===== config.mk =====
export PLATFORM = asap7
export DESIGN_NAME = uart_cmd_rx
export DESIGN_NICKNAME = d
export VERILOG_FILES = /design/src/rtl/tdc_pkg.sv /design/src/rtl/uart_rx_byte.sv /design/src/rtl/uart_cmd_rx.sv
export SDC_FILE = /design/constraint.sdc
export NUM_CORES = 1
export LEC_CHECK = 0
export BUFFER_PORTS_ARGS = -buffer_cell BUFx2_ASAP7_75t_R
export CORE_MARGIN = 1.2
export CORE_UTILIZATION = 61
export CORNER = TC
export CTS_CLUSTER_DIAMETER = 20
export CTS_CLUSTER_SIZE = 25
export DETAILED_ROUTE_END_ITERATION = 10
export GPL_TIMING_DRIVEN = 1
export PLACE_DENSITY = 0.85
export SLEW_MARGIN = 25
export SYNTH_ARGS = -nofsm -noshare
export SYNTH_HDL_FRONTEND = slang
export SYNTH_HIERARCHICAL = 1
export SYNTH_MINIMUM_KEEP_SIZE = 0
export SYNTH_SLANG_ARGS = --single-unit

===== constraint.sdc =====
# times in ps, capacitances in fF
create_clock -name clk_100m -period 510 [get_ports clk_100m]
set_clock_uncertainty 15 [all_clocks]
set_input_delay 102 -clock clk_100m [delete_from_list [all_inputs] [get_ports clk_100m]]
set_output_delay 102 -clock clk_100m [all_outputs]
set_load 2 [all_outputs]

===== src/rtl/tdc_pkg.sv =====
// Shared constants and types for the TDC host command path.
package tdc_pkg;

    localparam logic [7:0] FRAME_SYNC   = 8'hA5;
    localparam logic [7:0] CMD_RATE_DIV = 8'h01;
    localparam logic [7:0] CMD_ARM_MODE = 8'h02;
    localparam logic [7:0] CMD_LED_TEST = 8'h03;

    typedef enum logic [2:0] {
        PSync,
        PCmd,
        PDhi,
        PDlo,
        PChk
    } parse_state_e;

    function automatic logic [7:0] frame_chk(input logic [7:0] cmd, input logic [7:0] d_hi,
                                             input logic [7:0] d_lo);
        return cmd ^ d_hi ^ d_lo;
    endfunction

endpackage


===== src/rtl/uart_rx_byte.sv =====
// 8N1 byte receiver: input synchroniser, mid-bit sampling FSM, byte and stop-bit error strobes.
module uart_rx_byte #(
    parameter int unsigned CLKS_PER_BIT = 868
) (
    input  logic       clk_100m,
    input  logic       rst_n,
    input  logic       uart_rx_i,
    output logic       byte_valid_o,
    output logic [7:0] byte_o,
    output logic       frame_err_o,
    output logic       rx_idle_o
);

    localparam int unsigned CW = $clog2(CLKS_PER_BIT + 1);
    localparam logic [CW-1:0] BitLast  = CW'(CLKS_PER_BIT - 1);
    localparam logic [CW-1:0] HalfLast = CW'(CLKS_PER_BIT / 2 - 1);

    typedef enum logic [2:0] {StIdle, StStart, StData, StStop, StWaitHigh} rx_state_e;

    logic [1:0]    sync_q;
    logic          rx_s;
    rx_state_e     state_q;
    logic [CW-1:0] cnt_q;
    logic [2:0]    bit_q;
    logic [7:0]    shift_q;

    // Preset to idle-high so reset never looks like a start bit.
    always_ff @(posedge clk_100m or negedge rst_n) begin
        if (!rst_n) sync_q <= 2'b11;
        else        sync_q <= {sync_q[0], uart_rx_i};
    end
    assign rx_s = sync_q[1];

    always_ff @(posedge clk_100m or negedge rst_n) begin
        if (!rst_n) begin
            state_q      <= StIdle;
            cnt_q        <= '0;
            bit_q        <= '0;
            shift_q      <= '0;
            byte_valid_o <= 1'b0;
            frame_err_o  <= 1'b0;
        end else begin
            byte_valid_o <= 1'b0;
            frame_err_o  <= 1'b0;
            unique case (state_q)
                StIdle: begin
                    cnt_q <= '0;
                    bit_q <= '0;
                    if (!rx_s) state_q <= StStart;
                end
                StStart: begin
                    if (cnt_q == HalfLast) begin
                        cnt_q   <= '0;
                        state_q <= rx_s ? StIdle : StData;
                    end else begin
                        cnt_q <= cnt_q + 1'b1;
                    end
                end
                StData: begin
                    if (cnt_q == BitLast) begin
                        cnt_q   <= '0;
                        shift_q <= {rx_s, shift_q[7:1]};
                        bit_q   <= bit_q + 1'b1;
                        if (bit_q == 3'd7) state_q <= StStop;
                    end else begin
                        cnt_q <= cnt_q + 1'b1;
                    end
                end
                StStop: begin
                    if (cnt_q == BitLast) begin
                        cnt_q <= '0;
                        if (rx_s) begin
                            byte_valid_o <= 1'b1;
                            state_q      <= StIdle;
                        end else begin
                            frame_err_o <= 1'b1;
                            state_q     <= StWaitHigh;
                        end
                    end else begin
                        cnt_q <= cnt_q + 1'b1;
                    end
                end
                StWaitHigh: begin
                    if (rx_s) state_q <= StIdle;
                end
                default: state_q <= StIdle;
            endcase
        end
    end

    assign byte_o    = shift_q;
    assign rx_idle_o = (state_q == StIdle);

endmodule


===== src/rtl/uart_cmd_rx.sv =====
// Host command receiver: parses A5/CMD/D_HI/D_LO/CHK frames into a register-write strobe.
module uart_cmd_rx
    import tdc_pkg::*;
#(
    parameter int unsigned CLK_FREQ     = 100_000_000,
    parameter int unsigned BAUD         = 115200,
    parameter int unsigned CLKS_PER_BIT = CLK_FREQ / BAUD,
    parameter int unsigned TIMEOUT_CLKS = CLK_FREQ / 100
) (
    input  logic        clk_100m,
    input  logic        rst_n,
    input  logic        uart_rx,
    output logic        cmd_valid,
    output logic [7:0]  cmd_addr,
    output logic [15:0] cmd_data,
    output logic        frame_err,
    output logic        chk_err,
    output logic        rx_busy
);

    localparam logic [19:0] ToLast = 20'(TIMEOUT_CLKS - 1);

    logic         byte_valid;
    logic [7:0]   rx_byte;
    logic         rx_idle;
    parse_state_e p_q;
    logic [7:0]   cmd_q;
    logic [7:0]   dhi_q;
    logic [7:0]   dlo_q;
    logic [19:0]  to_q;

    uart_rx_byte #(
        .CLKS_PER_BIT(CLKS_PER_BIT)
    ) u_rx_byte (
        .clk_100m    (clk_100m),
        .rst_n       (rst_n),
        .uart_rx_i   (uart_rx),
        .byte_valid_o(byte_valid),
        .byte_o      (rx_byte),
        .frame_err_o (frame_err),
        .rx_idle_o   (rx_idle)
    );

    always_ff @(posedge clk_100m or negedge rst_n) begin
        if (!rst_n) begin
            p_q       <= PSync;
            cmd_q     <= '0;
            dhi_q     <= '0;
            dlo_q     <= '0;
            to_q      <= '0;
            cmd_valid <= 1'b0;
            cmd_addr  <= '0;
            cmd_data  <= '0;
            chk_err   <= 1'b0;
        end else begin
            cmd_valid <= 1'b0;
            chk_err   <= 1'b0;

            // Inter-byte timer only advances while waiting for the next start bit.
            if (byte_valid || p_q == PSync) to_q <= '0;
            else if (rx_idle && to_q != ToLast) to_q <= to_q + 1'b1;

            if (frame_err) begin
                p_q <= PSync;
            end else if (byte_valid) begin
                unique case (p_q)
                    PSync: if (rx_byte == FRAME_SYNC) p_q <= PCmd;
                    PCmd: begin
                        cmd_q <= rx_byte;
                        p_q   <= PDhi;
                    end
                    PDhi: begin
                        dhi_q <= rx_byte;
                        p_q   <= PDlo;
                    end
                    PDlo: begin
                        dlo_q <= rx_byte;
                        p_q   <= PChk;
                    end
                    PChk: begin
                        if (rx_byte == frame_chk(cmd_q, dhi_q, dlo_q)) begin
                            cmd_valid <= 1'b1;
                            cmd_addr  <= cmd_q;
                            cmd_data  <= {dhi_q, dlo_q};
                        end else begin
                            chk_err <= 1'b1;
                        end
                        p_q <= PSync;
                    end
                    default: p_q <= PSync;
                endcase
            end else if (p_q != PSync && rx_idle && to_q == ToLast) begin
                p_q <= PSync;
            end
        end
    end

    assign rx_busy = !rx_idle || (p_q != PSync);

endmodule


===== asap7_excerpts/config.mk =====
# From asap7/config.mk (excerpt)
# A value set with ?= is a default, which the design's own settings replace.
export DONT_USE_CELLS          = *x1p*_ASAP7* *xp*_ASAP7*
export DONT_USE_CELLS          += SDF* ICG*
export MIN_ROUTING_LAYER       ?= M2
export MIN_CLK_ROUTING_LAYER   ?= M4
export MAX_ROUTING_LAYER       ?= M7

===== asap7_excerpts/tech.lef =====
# From asap7/lef/asap7_tech_1x_201209.lef (excerpt)
LAYER M2
  TYPE ROUTING ;
  DIRECTION HORIZONTAL ;
  WIDTH 0.018 ;
  PITCH 0.045 0.036 ;
END M2
LAYER M3
  TYPE ROUTING ;
  DIRECTION VERTICAL ;
  PITCH 0.036 ;
  WIDTH 0.018 ;
END M3
LAYER M4
  TYPE ROUTING ;
  DIRECTION HORIZONTAL ;
  PITCH 0.048 ;
  WIDTH 0.024 ;
END M4
LAYER M5
  TYPE ROUTING ;
  DIRECTION VERTICAL ;
  PITCH 0.048 ;
  WIDTH 0.024 ;
END M5
LAYER M6
  TYPE ROUTING ;
  DIRECTION HORIZONTAL ;
  PITCH 0.064 ;
  WIDTH 0.032 ;
END M6
LAYER M7
  TYPE ROUTING ;
  DIRECTION VERTICAL ;
  PITCH 0.064 ;
  WIDTH 0.032 ;
  TYPE ROUTING ;
  DIRECTION VERTICAL ;
END M7
# From asap7/lef/asap7sc7p5t_28_R_1x_220121a.lef (excerpt)
SITE asap7sc7p5t
  CLASS CORE ;
  SIZE 0.054 BY 0.270 ;
END asap7sc7p5t

===== asap7_excerpts/setRC.tcl =====
# From asap7/setRC.tcl (excerpt)
# Resistance in kohm and capacitance in fF, per um of wire. Final timing uses extracted values instead.
set_layer_rc -layer M2 -resistance 4.62311E-02 -capacitance 1.84542E-01
set_layer_rc -layer M3 -resistance 3.63251E-02 -capacitance 1.53955E-01
set_layer_rc -layer M4 -resistance 2.03083E-02 -capacitance 1.89434E-01
set_layer_rc -layer M5 -resistance 1.93005E-02 -capacitance 1.71593E-01
set_layer_rc -layer M6 -resistance 1.18619E-02 -capacitance 1.76146E-01
set_layer_rc -layer M7 -resistance 1.25311E-02 -capacitance 1.47030E-01
set_wire_rc -signal -resistance 3.23151E-02 -capacitance 1.73323E-01
set_wire_rc -clock -resistance 5.13971E-02 -capacitance 1.44549E-01

===== asap7_excerpts/cells.lib =====
/* Parts of the Liberty data used for synthesis and timing (excerpt, values as in the source). It
   holds, for a selection of cell families, the type with the most total area after synthesis of run
   1. It also covers part of the worst setup path after layout of run 1. Delay tables are given for
   some arcs of that path. Of an arc's conditions, only those that set its delay on the path are
   kept. Further tables are examples, with their first few index points only. All files have the
   units and conditions of the first. Everything else is left out. */
/* asap7/lib/NLDM/asap7sc7p5t_OA_RVT_TT_nldm_211120.lib.gz */
library (asap7sc7p5t_OA_RVT_TT_nldm_211120) {
  delay_model : table_lookup;
  capacitive_load_unit (1,ff);
  leakage_power_unit : "1pW";
  time_unit : "1ps";
  voltage_unit : "1V";
  input_threshold_pct_fall : 50;
  input_threshold_pct_rise : 50;
  nom_temperature : 25;
  nom_voltage : 0.7;
  output_threshold_pct_fall : 50;
  output_threshold_pct_rise : 50;
  slew_lower_threshold_pct_fall : 10;
  slew_lower_threshold_pct_rise : 10;
  slew_upper_threshold_pct_fall : 90;
  slew_upper_threshold_pct_rise : 90;
  operating_conditions (PVT_0P7V_25C) {
    process : 1;
    temperature : 25;
    voltage : 0.7;
  }
  cell (OA21x2_ASAP7_75t_R) {
    area : 0.10206;
    leakage_power () {
      value : 177.822;
    }
    pin (Y) {
      direction : output;
      function : "(A1 * B) + (A2 * B)";
      max_capacitance : 92.16;
    }
    pin (A1) {
      direction : input;
      capacitance : 0.554684;
    }
    pin (A2) {
      direction : input;
      capacitance : 0.584891;
    }
    pin (B) {
      direction : input;
      capacitance : 0.572654;
    }
  }
}
/* asap7/lib/NLDM/asap7sc7p5t_SEQ_RVT_TT_nldm_220123.lib */
library (asap7sc7p5t_SEQ_RVT_TT_nldm_220123) {
  power_lut_template (passive_power_template_7x1) {
    variable_1 : input_transition_time;
  }
  cell (DFFASRHQNx1_ASAP7_75t_R) {
    area : 0.37908;
    leakage_power () {
      value : 288.555;
    }
    pin (QN) {
      direction : output;
      function : "IQN";
      max_capacitance : 46.08;
    }
    pin (CLK) {
      direction : input;
      capacitance : 0.462899;
      internal_power () {
        when : "(!D * !RESETN * !SETN * !QN)";
        rise_power (passive_power_template_7x1) {
          index_1 ("5, 10, 20");
          values ( \
            "0.267014, 0.264108, 0.259228" \
          );
        }
      }
    }
    pin (D) {
      direction : input;
      capacitance : 0.561679;
    }
    pin (RESETN) {
      direction : input;
      capacitance : 0.73979;
    }
    pin (SETN) {
      direction : input;
      capacitance : 1.07945;
    }
    ff (IQN,IQNN) {
      clear : "!SETN";
      clocked_on : "CLK";
      next_state : "!D";
      preset : "!RESETN";
    }
  }
}
/* asap7/lib/NLDM/asap7sc7p5t_SIMPLE_RVT_TT_nldm_211120.lib.gz */
library (asap7sc7p5t_SIMPLE_RVT_TT_nldm_211120) {
  lu_table_template (delay_template_7x7_x1) {
    variable_1 : input_net_transition;
    variable_2 : total_output_net_capacitance;
  }
  power_lut_template (power_template_7x7_x1) {
    variable_1 : input_transition_time;
    variable_2 : total_output_net_capacitance;
  }
  cell (AND2x2_ASAP7_75t_R) {
    area : 0.08748;
    pin (Y) {
      direction : output;
      function : "(A * B)";
      max_capacitance : 92.16;
      timing () {
        related_pin : "B";
        timing_sense : positive_unate;
        timing_type : combinational;
        cell_rise (delay_template_7x7_x1) {
          index_1 ("5, 10, 20, 40, 80, 160, 320");
          index_2 ("1.44, 2.88, 5.76, 11.52, 23.04, 46.08, 92.16");
          values ( \
            "19.3874, 22.9997, 29.2926, 41.028, 63.9819, 109.645, 200.823", \
            "21.042, 24.6474, 30.9179, 42.684, 65.5665, 111.298, 202.421", \
            "24.0901, 27.6689, 33.958, 45.7099, 68.6626, 114.338, 205.529", \
            "29.1856, 32.8519, 39.2134, 50.9233, 73.883, 119.549, 210.757", \
            "35.9253, 39.6315, 46.0417, 57.8838, 80.9535, 126.654, 217.862", \
            "44.7857, 48.6958, 55.1477, 66.9493, 90.0904, 136.087, 227.247", \
            "55.5272, 59.9823, 66.7524, 78.5316, 101.355, 147.208, 238.648" \
          );
        }
      }
    }
    pin (A) {
      direction : input;
      capacitance : 0.483326;
    }
    pin (B) {
      direction : input;
      capacitance : 0.526322;
    }
  }
  cell (AND4x1_ASAP7_75t_R) {
    area : 0.10206;
    leakage_power () {
      value : 92.1278;
    }
    pin (Y) {
      direction : output;
      function : "(A * B * C * D)";
      max_capacitance : 46.08;
    }
    pin (A) {
      direction : input;
      capacitance : 0.59462;
    }
    pin (B) {
      direction : input;
      capacitance : 0.552521;
    }
    pin (C) {
      direction : input;
      capacitance : 0.549304;
    }
    pin (D) {
      direction : input;
      capacitance : 0.567779;
    }
  }
  cell (NAND2x1_ASAP7_75t_R) {
    area : 0.08748;
    leakage_power () {
      value : 91.2355;
    }
    pin (Y) {
      direction : output;
      function : "(!A) + (!B)";
      max_capacitance : 46.08;
      internal_power () {
        related_pin : "B";
        rise_power (power_template_7x7_x1) {
          index_1 ("5, 10");
          index_2 ("0.72, 1.44, 2.88");
          values ( \
            "0.193895, 0.201608, 0.207855", \
            "0.186267, 0.19231, 0.1993" \
          );
        }
      }
    }
    pin (A) {
      direction : input;
      capacitance : 0.990183;
    }
    pin (B) {
      direction : input;
      capacitance : 0.990331;
    }
  }
  cell (XNOR2x2_ASAP7_75t_R) {
    area : 0.16038;
    leakage_power () {
      value : 236.537;
    }
    pin (Y) {
      direction : output;
      function : "(A * B) + (!A * !B)";
      max_capacitance : 92.16;
    }
    pin (A) {
      direction : input;
      capacitance : 0.972655;
    }
    pin (B) {
      direction : input;
      capacitance : 0.940348;
    }
  }
  cell (XOR2x2_ASAP7_75t_R) {
    area : 0.16038;
    pin (Y) {
      direction : output;
      function : "(A * !B) + (!A * B)";
      max_capacitance : 92.16;
      timing () {
        related_pin : "B";
        timing_sense : negative_unate;
        timing_type : combinational;
        when : "A";
        cell_rise (delay_template_7x7_x1) {
          index_1 ("5, 10, 20, 40, 80, 160, 320");
          index_2 ("1.44, 2.88, 5.76, 11.52, 23.04, 46.08, 92.16");
          values ( \
            "32.5345, 36.3248, 42.84, 54.7157, 77.7193, 123.356, 214.509", \
            "34.2749, 38.0655, 44.5554, 56.4433, 79.4343, 125.095, 216.234", \
            "37.7394, 41.5295, 48.0387, 59.902, 82.9035, 128.555, 219.702", \
            "43.6157, 47.4716, 53.9766, 65.8144, 88.7999, 134.452, 225.6", \
            "52.0016, 55.7896, 62.2897, 74.1808, 97.1982, 142.854, 233.986", \
            "63.9462, 67.7605, 74.2719, 86.1931, 109.219, 154.952, 246.014", \
            "81.2097, 85.0174, 91.5746, 103.507, 126.559, 172.199, 263.328" \
          );
        }
      }
    }
    pin (A) {
      direction : input;
      capacitance : 0.920837;
    }
    pin (B) {
      direction : input;
      capacitance : 0.972031;
    }
  }
}

# == Cells and area after synthesis of run 1, for the excerpt's cell types ==
# synth_cell_usage
lib_cell,count,total_area_um2
DFFASRHQNx1,101,38.287
NAND2x1,50,4.374
OA21x2,38,3.878
AND4x1,36,3.674
XNOR2x2,22,3.528
XOR2x2,12,1.925
AND2x2,14,1.225
types not in the excerpt (31),249,21.462
all cells,522,78.353

# == Cell delays on the worst setup path of the routed design of run 1 ==
# Extracted parasitics: loads include the wires, and delays are computed at the effective capacitance, not at the whole load.
# layout_launch
path_kind,reg2reg
launch_clock_arrival_ps,65.4
# layout_path_arcs
lib_cell,arc,edge_in_out,input_wire_delay_ps,input_slew_ps,output_load_fF,arc_delay_ps
DFFASRHQNx1,CLK -> QN,rise -> rise,0.0,25.9,7.64,93.5
AND3x1,A -> Y,rise -> rise,0.3,81.6,7.49,66.8
INVx1,A -> Y,rise -> fall,0.7,74.3,4.05,37.3
OR5x1,C -> Y,fall -> fall,0.2,45.4,7.01,78.7
OR3x1,B -> Y,fall -> fall,0.9,61.6,3.39,50.6
XOR2x2,B -> Y,fall -> rise,0.3,31.6,0.54,38.7
AND2x2,B -> Y,rise -> rise,0.0,9.7,0.62,18.9
# layout_path_end
arrival_time_ps,452.5
required_ps,544.6
slack_ps,92.1

==> impl_metrics.yaml, run 1 <==
outcome:
  outcome: "finished clean"
synth:
  yosys_warnings: 33
  synthXorXnorAreaFrac_pct: 7.183
  synth_seq_cells: 101
  synth_compound_area_share_pct: 12.86
  yosysSeqAreaShare_pct: 48.86
  yosys.area_share.simple_pct: 23.60
  syn_inst: 522
  syn_area_per_cell_um2: 0.1501
  synthAdderAreaFrac_pct: 0
  yosysUniqueCellTypes: 38
  synth_comb_area_leader: "simple AND/OR/NAND/NOR gates"
  netlist_area_um2: 78.35
timing:
  rsz0062_at_grt: "no"
  finalSetupViolations: 0
  fin_crit_sh_pct: 81.94
  hold_viol: 0
  drv_slew: 0
  tightest_slew_ps: 208.1
  relSlewSlack_pct: 34.97
  fin_crit_ps: 417.9
  setup_tns_ps: 0
  max_freq_ghz: 2.393
route:
  viasPerCell: 6.709
  m2Wirelength_um: 453
  wl_m3_um: 667
  drt_iter0_drc: 144
  wl_um: 1235
  drt_pre_antenna_iters: 4
  wl_m4_um: 84
  drc: 0
  drt.antenna.violating_nets: 0
  wl_per_cell_um: 1.703
  num_vias: 4864
worst_setup_path:
  cp-end-kind: "register"
  criticalPathCategory: "register to register"
  regToRegStartpoint: "u_rx_byte/state_q[1]"
  cp-startpoint: "u_rx_byte/state_q[1]"
  r2r_slack_ps: 92
  crit_path_max_fanout: 10
  worstPathArrival_ps: 452
  required_ps: 545
  cp-start-kind: "register"
grt:
  grt_pass1_vias: 4548
  grt.overflow.total: 0
  grt_use_total_pct: 8.244
  grt_max_degree: 61
  grt_pass1_wl_um: 2106
power_and_ir_drop:
  vdd_drop_max_mv: 2.448
  p_leak_uw: 0.06860
  powerDensity_nw_per_um2: 2921
floorplan:
  die_height_um: 13.73
  fp.dieW_um: 13.73
  die_area_um2: 188.6
  core_um2: 124.9
  boundaryPins: 31
  start_util_pct: 62.71
  row_count: 41
hold_path:
  hp-start: "uart_rx"
  hold_class: "primary input to register"
placed_design:
  place_congestion: 0.5600
  dp_hpwl_um: 892.9
  port_buffers: 30
  placed_cells: 712
clocking:
  cts_tree: "built"
  cts_buffers: 9
  clk_path_buf_depth: 2
  root_buffer: "BUFx4"
  hold_buffers: 0
  postCtsSetupBuffers: 0
  htree_num_levels: 3
  cts.repair.resized: 0
  clock-sinks: 101
  clk_latency_ps: 67
  clkTransAtPathRegs_ps: 26
final_layout:
  final_cell_mix: "DFFASRHQNx1 (101), TIEHIx1 (101), INVx1 (73)"
  area_delta_synth_final_pct: 10.57
  fill_cells: 635
  drive_gt1_share_pct: 24.42
  nets: 644
  final_cells: 725
  diodes: 0
job:
  maxCapViolations: 0
[metrics by stage]
stage	power, uW	hold WS (ps)	setup slack (ps)	utilization (%)	cell area [um^2]
CTS	253.9	17.03	93.52	69.34	86.63
global route	261.4	14.51	80.52	69.34	86.63
detailed placement	143.8	32.15	97.47	68.29	85.32
floorplan	138.6	31.63	123.7	-	82.68
global placement	143.7	31.84	104.1	68.29	85.32
finish	253.0	18.52	92.10	69.34	86.63
[logic make-up (layout without fill, tap and decap cells)]
kind of cell              count (synthesis)  in the layout
AOI/OAI and AO/OA                        93             93
xor gates and xnor gates                 35             35
buffers and inverters                   101            123
DFF                                     101            101
other                                     2            101
and+or+nand+nor                         190            190
[routing by layer]
metal | up-vias | track usage (%) | share of wire [%]
M4 | 30 | 1.718 | 6.8
M7 | - | 0 | 0
M2 | 2727 | 18.56 | 37
M1 | 1867 | - | -
M3 | 240 | 17.42 | 54
M6 | 0 | 0 | 0
M5 | 0 | 2.650 | 2.4
[worst paths after layout]
path / end / cells past startpoint
setup / recovery: to_q[16] / 6
hold / removal: u_rx_byte/sync_q[0] / 1
setup reg to reg: to_q[16] / 6
hold reg to reg: u_rx_byte/sync_q[1] / 1
max in group asynchronous: cmd_data[14] / 2
min in group asynchronous: cmd_valid / 1
[worst max-delay path: stages, from the launching register on]
cell and delay [ps]:
DFFASRHQNx1 94, AND3x1 67, INVx1 37, OR5x1 79, OR3x1 51, XOR2x2 39
AND2x2 19
[where the power goes]
group          leakage (uW)  internal [uW]  switching (uW)
logic                0.0526          0.832            10.1
clock network       0.00153           42.1            71.4
registers            0.0144            128           0.286
[layout make-up]
class / count / area, um^2 / share of cell area [%]
sequential: 101 / 38.29 / 44.19
multi-input combinational: 318 / 34.19 / 39.46
tie: 101 / 4.418 / 5.099
inverter: 74 / 3.251 / 3.753
timing repair buffer: 36 / 2.785 / 3.214
tap: 82 / 2.391 / 2.760
clock buffer: 11 / 1.166 / 1.346
clock inverter: 2 / 0.1458 / 0.1683
[synth_stat cells (all sizes together)]
cell       number  area [um^2]
AND2           17        1.662
AND3           25        2.274
AND4           36        3.674
AND5            4       0.8165
AO21           10       0.8748
AO22            1       0.1312
AO221           1       0.1458
AOI21          27        3.149
AOI22           1       0.1458
BUF            27        2.537
DFFASRHQN     101        38.29
INV            74        3.251
NAND2          50        4.374
NAND3           1       0.1604
NOR2           16        1.458
NOR3            1       0.1604
OA21           38        3.878
OA211           2       0.2333
OAI21          13        1.516
OR2             5       0.4666
OR3            18        1.589
OR4            10        1.035
OR5             7       0.8165
TIEHI           2      0.08748
XNOR2          23        3.703
XOR2           12        1.925
[sequential cells by signal, summed over array words and instances, names as in the netlist]
register,cells
u_rx_byte/byte_o,8
cmd_valid,1
to_q,20
cmd_q,8
cmd_data,16
u_rx_byte/bit_q,3
u_rx_byte/frame_err_o,1
chk_err,1
dlo_q,8
u_rx_byte/sync_q,2
cmd_addr,8
u_rx_byte/byte_valid_o,1
dhi_q,8
u_rx_byte/state_q,3
u_rx_byte/cnt_q,10
p_q,3
No activity file was read; power rests on OpenSTA's default activity.
==> run 2, diff against run 1 <==
CORE_UTILIZATION = 55   (was 61)
PLACE_DENSITY = 0.82   (was 0.85)
clock period = 360 ps   (was 510 ps; I/O delays follow)
==> run 2 against run 1 <==
Register-to-register slack got worse by 70 ps. Clock power grew 66%. Wire length grew 4.0%. First-iteration DRC count rose by 4.9%. Core utilization shrank 4.8 points. Setup slack lost 70 ps. Via count up 3.5%. Critical path depth shrank 1. Maximum frequency rose by 24%. Global-route usage is 0.41 points lower. Die area rose by 9.0%.
==> impl_metrics.yaml, run 2 (synthesis results as in run 1) <==
grt:
  grt_max_degree: 40
  grt.overflow.total: 0
  grt_pass1_vias: 4787
  grt_pass1_wl_um: 2175
  grt_use_total_pct: 7.834
final_layout:
  largest_reg_flops: 20
  top_register: "to_q"
  fill_cells: 682
  top_regs: "to_q (20), cmd_data (16), u_rx_byte/cnt_q (10)"
  drive_gt1_share_pct: 27.11
  nets: 662
  final_cell_mix: "DFFASRHQNx1 (101), TIEHIx1 (101), INVx1 (72)"
  area_delta_synth_final_pct: 13.57
  diodes: 0
  final_cells: 750
clocking:
  clkTransAtPathRegs_ps: 29
  root_buffer: "BUFx4"
  clock-sinks: 101
  cts.repair.resized: 0
  htree_num_levels: 3
  clk_latency_ps: 68
  cts_buffers: 9
  postCtsSetupBuffers: 0
  clk_path_buf_depth: 2
  cts_tree: "built"
timing:
  fin_crit_sh_pct: 93.91
  setup_tns_ps: 0
  whs_ps: 12.55
  max_freq_ghz: 2.958
  fin_crit_ps: 338.1
  drv_slew: 0
  layout_setup_ws_ps: 21.93
  relSlewSlack_pct: 53.61
  rsz0062_at_grt: "no"
  hold_viol: 0
  finalSetupViolations: 0
  tightest_slew_ps: 148.4
job:
  maxCapViolations: 0
route:
  drt_iter0_drc: 151
  drt.antenna.violating_nets: 0
  num_vias: 5036
  drc: 0
  drt_pre_antenna_iters: 4
  wl_per_cell_um: 1.713
  wl_um: 1285
  viasPerCell: 6.715
floorplan:
  die_area_um2: 205.5
  start_util_pct: 56.81
  die_height_um: 14.34
  fp.dieW_um: 14.34
  row_count: 43
  boundaryPins: 31
  core_um2: 137.9
power_and_ir_drop:
  powerDensity_nw_per_um2: 4360
  vdd_drop_max_mv: 2.617
  p_leak_uw: 0.07300
worst_setup_path:
  worstPathArrival_ps: 374
  cp-start-kind: "register"
  crit_path_max_fanout: 6
  criticalPathCategory: "register to register"
  cp-end-kind: "register"
  required_ps: 396
placed_design:
  port_buffers: 30
  placed_cells: 731
  dp_hpwl_um: 937.2
  place_congestion: 0.5091
  dpl_worst_slack_ps: 26.26
hold_path:
  hold_class: "primary input to async pin"
outcome:
  outcome: "finished clean"
-- run 2: through the flow --
| stage | power [uW] | utilization, % | area, um^2 |
|---|---|---|---|
| 6_report | 387.9 | 64.51 | 88.98 |
| 5_1_grt | 401.3 | 64.51 | 88.98 |
| 4_1_cts | 388.9 | 64.41 | 88.84 |
| 3_5_place_dp | 204.2 | 63.09 | 87.01 |
| 3_3_place_gp | 204.0 | 63.09 | 87.01 |
| 2_1_floorplan | 196.4 | - | 82.96 |
-- run 2: final timing paths --
check	startpoint	endpoint	slack (ps)	cells after the start
max in group asynchronous	rst_n	dhi_q[4]	209	3
min in group clk_100m	uart_rx	u_rx_byte/sync_q[0]	19	3
setup / recovery	to_q[1]	to_q[16]	22	5
setup reg to reg	to_q[1]	to_q[16]	22	5
hold reg to reg	u_rx_byte/sync_q[0]	u_rx_byte/sync_q[1]	29	1
hold / removal	rst_n	cmd_data[6]	13	2
-- run 2: area by class of cell --
class	count	area [um^2]	area share, %
tap	86	2.508	2.818
clock buffer	12	1.400	1.573
sequential	101	38.29	43.03
multi-input combinational	318	34.31	38.55
inverter	74	3.281	3.687
clock inverter	4	0.3499	0.3932
tie	101	4.418	4.965
timing repair buffer	54	4.432	4.981
-- run 2: layer usage --
metal  vias up  track usage [%]  routed length (um)
M7           -                0                   0
M4          22            1.838                 105
M2        2844            17.31                 466
M6           0                0                   0
M5           0            2.195                  24
M1        1907                -                   -
M3         263            16.80                 689
-- run 2: what timing repair did --
action | CTS | global route
hold endpoints to repair | 1 | 5
hold buffers | 1 | 2
endpoints found under the setup margin | 0 | 0
-- run 2: worst max-delay path: stages (launching register included) --
cell and delay (ps):
DFFASRHQNx1 75, OR5x1 57, OR5x1 70, OR3x1 47
XOR2x2 39, AND2x2 19
-- run 2: report_power, final --
group	leakage (uW)	internal (uW)	switching [uW]
combinational	0.0564	1.97	14.7
clock	0.00217	77.0	112
sequential	0.0144	181	0.375
==> run 3, diff against run 2 <==
CORE_ASPECT_RATIO = 1.75   (was not set)
==> run 3 against run 2 <==
Setup slack better by 1.9 ps. Wire length is 3.8% higher. Critical path depth is 1 higher. Maximum frequency is 0.56% higher. Clock-buffer cell count is 2 lower. First-iteration DRC count is 18% higher. Cell count is 4.4% higher. Core utilization is 1.6 points higher.
==> impl_metrics.yaml, run 3 (synthesis results as in run 1) <==
outcome:
  outcome: "finished clean"
job:
  maxCapViolations: 0
timing:
  rsz0062_at_grt: "no"
  fin_crit_ps: 336.2
  drv_slew: 0
  max_freq_ghz: 2.974
  setup_tns_ps: 0
  hold_viol: 0
  finalSetupViolations: 0
  relSlewSlack_pct: 51.61
  whs_ps: 13.63
  tightest_slew_ps: 154.9
  fin_crit_sh_pct: 93.39
worst_setup_path:
  required_ps: 397
  cp-start-kind: "register"
  crit_end: "to_q[11]"
  crit_path_max_fanout: 6
  rr_worst_depth: 6
  r2r_slack_ps: 24
  regToRegStartpoint: "to_q[4]"
  cp-startpoint: "to_q[4]"
  criticalPathCategory: "register to register"
  worstPathArrival_ps: 374
  worst_r2r_endpoint: "to_q[11]"
  cp-end-kind: "register"
placed_design:
  dp_hpwl_um: 1025
  port_buffers: 30
  place_congestion: 0.5794
final_layout:
  top_register: "to_q"
  multi_input_area_um2: 34.31
  largest_reg_flops: 20
  final_cell_mix: "DFFASRHQNx1 (101), TIEHIx1 (101), INVx1 (72)"
  fill_cells: 681
  drive_gt1_share_pct: 27.65
  register_area_um2: 38.29
  diodes: 0
  nets: 667
  top_regs: "to_q (20), cmd_data (16), u_rx_byte/cnt_q (10)"
  area_delta_synth_final_pct: 16.43
clocking:
  hold_buffers: 1
  clk_path_buf_depth: 2
  htree_num_levels: 3
  cts_tree: "built"
  postCtsSetupBuffers: 0
  cts_buffers: 9
  clkTransAtPathRegs_ps: 33
  root_buffer: "BUFx4"
  clk_latency_ps: 68
  cts.repair.resized: 0
  clock-sinks: 101
grt:
  grt.overflow.total: 0
  grt_pass1_wl_um: 2238
  grt_pass1_vias: 4791
  grt_use_total_pct: 8.093
  grt_max_degree: 44
route:
  num_vias: 4914
  drt_pre_antenna_iters: 4
  wl_um: 1334
  wl_m3_um: 808
  drt_iter0_drc: 178
  drc: 0
  wl_m4_um: 77
  wl_per_cell_um: 1.704
  drt.antenna.violating_nets: 0
  m2Wirelength_um: 418
  viasPerCell: 6.276
floorplan:
  core_um2: 138.0
  die_height_um: 18.19
  boundaryPins: 31
  fp.dieW_um: 11.42
  start_util_pct: 56.80
  die_area_um2: 207.8
  row_count: 57
power_and_ir_drop:
  p_leak_uw: 0.07457
  powerDensity_nw_per_um2: 4315
  vdd_drop_max_mv: 1.856
hold_path:
  hold_class: "primary input to async pin"
## run 3: changes by cell type in the layout (fill, tap and decap cells not counted), sizes merged
cell	change
BUF	+3
CKINVDC	+4
INV	-2
## run 3: layout make-up
cell class / instances / share of cell area (%)
clock buffer: 10 / 1.199
clock inverter: 6 / 1.678
inverter: 74 / 3.596
multi-input combinational: 318 / 37.61
sequential: 101 / 41.97
tap: 114 / 3.644
tie: 101 / 4.843
timing repair buffer: 59 / 5.466
## run 3: power by group
part | total (uW) | internal [uW] | switching (uW) | leakage [uW]
Sequential | 182 | 181 | 0.405 | 0.0144
Combinational | 16.7 | 2.00 | 14.7 | 0.0579
Clock | 195 | 68.2 | 127 | 0.00227
## run 3: worst min-delay path by stage
stage,start,end,slack (ps),cells after the start
floorplan,rst_n,u_rx_byte/sync_q[0],30,0
global placement,u_rx_byte/sync_q[0],u_rx_byte/sync_q[1],32,1
detailed placement,u_rx_byte/sync_q[0],u_rx_byte/sync_q[1],33,1
CTS,uart_rx,u_rx_byte/sync_q[0],1,2
global route,rst_n,cmd_addr[7],15,2
finish,rst_n,cmd_addr[7],14,2
## run 3: through the flow
step | utilization, % | power, uW | area (um^2) | worst slack (ps) | std cells
after floorplan | - | 196.4 | 82.96 | 5.350 | 621
after global placement | 64.07 | 204.1 | 88.38 | 33.96 | 764
after detailed placement | 64.07 | 204.3 | 88.38 | 29.24 | 764
after CTS | 66.02 | 394.5 | 91.08 | 25.65 | 781
after global routing | 66.13 | 406.5 | 91.23 | 20.30 | 783
final | 66.13 | 393.7 | 91.23 | 23.80 | 783
## run 3: worst max-delay path, cell delays in order (launching register included)
cell and delay (ps):
DFFASRHQNx1 65, OR5x1 59, OR5x1 70, BUFx3 32, OR3x1 31, XNOR2x2 29
AND2x2 19
## run 3: routing by layer
metal | vias up | GRT usage [%] | share of wire (%)
M1 | 1917 | - | -
M5 | 0 | 2.200 | 2.2
M3 | 223 | 20.29 | 61
M6 | 0 | 0 | 0
M4 | 20 | 1.733 | 5.8
M7 | - | 0 | 0
M2 | 2754 | 14.53 | 31
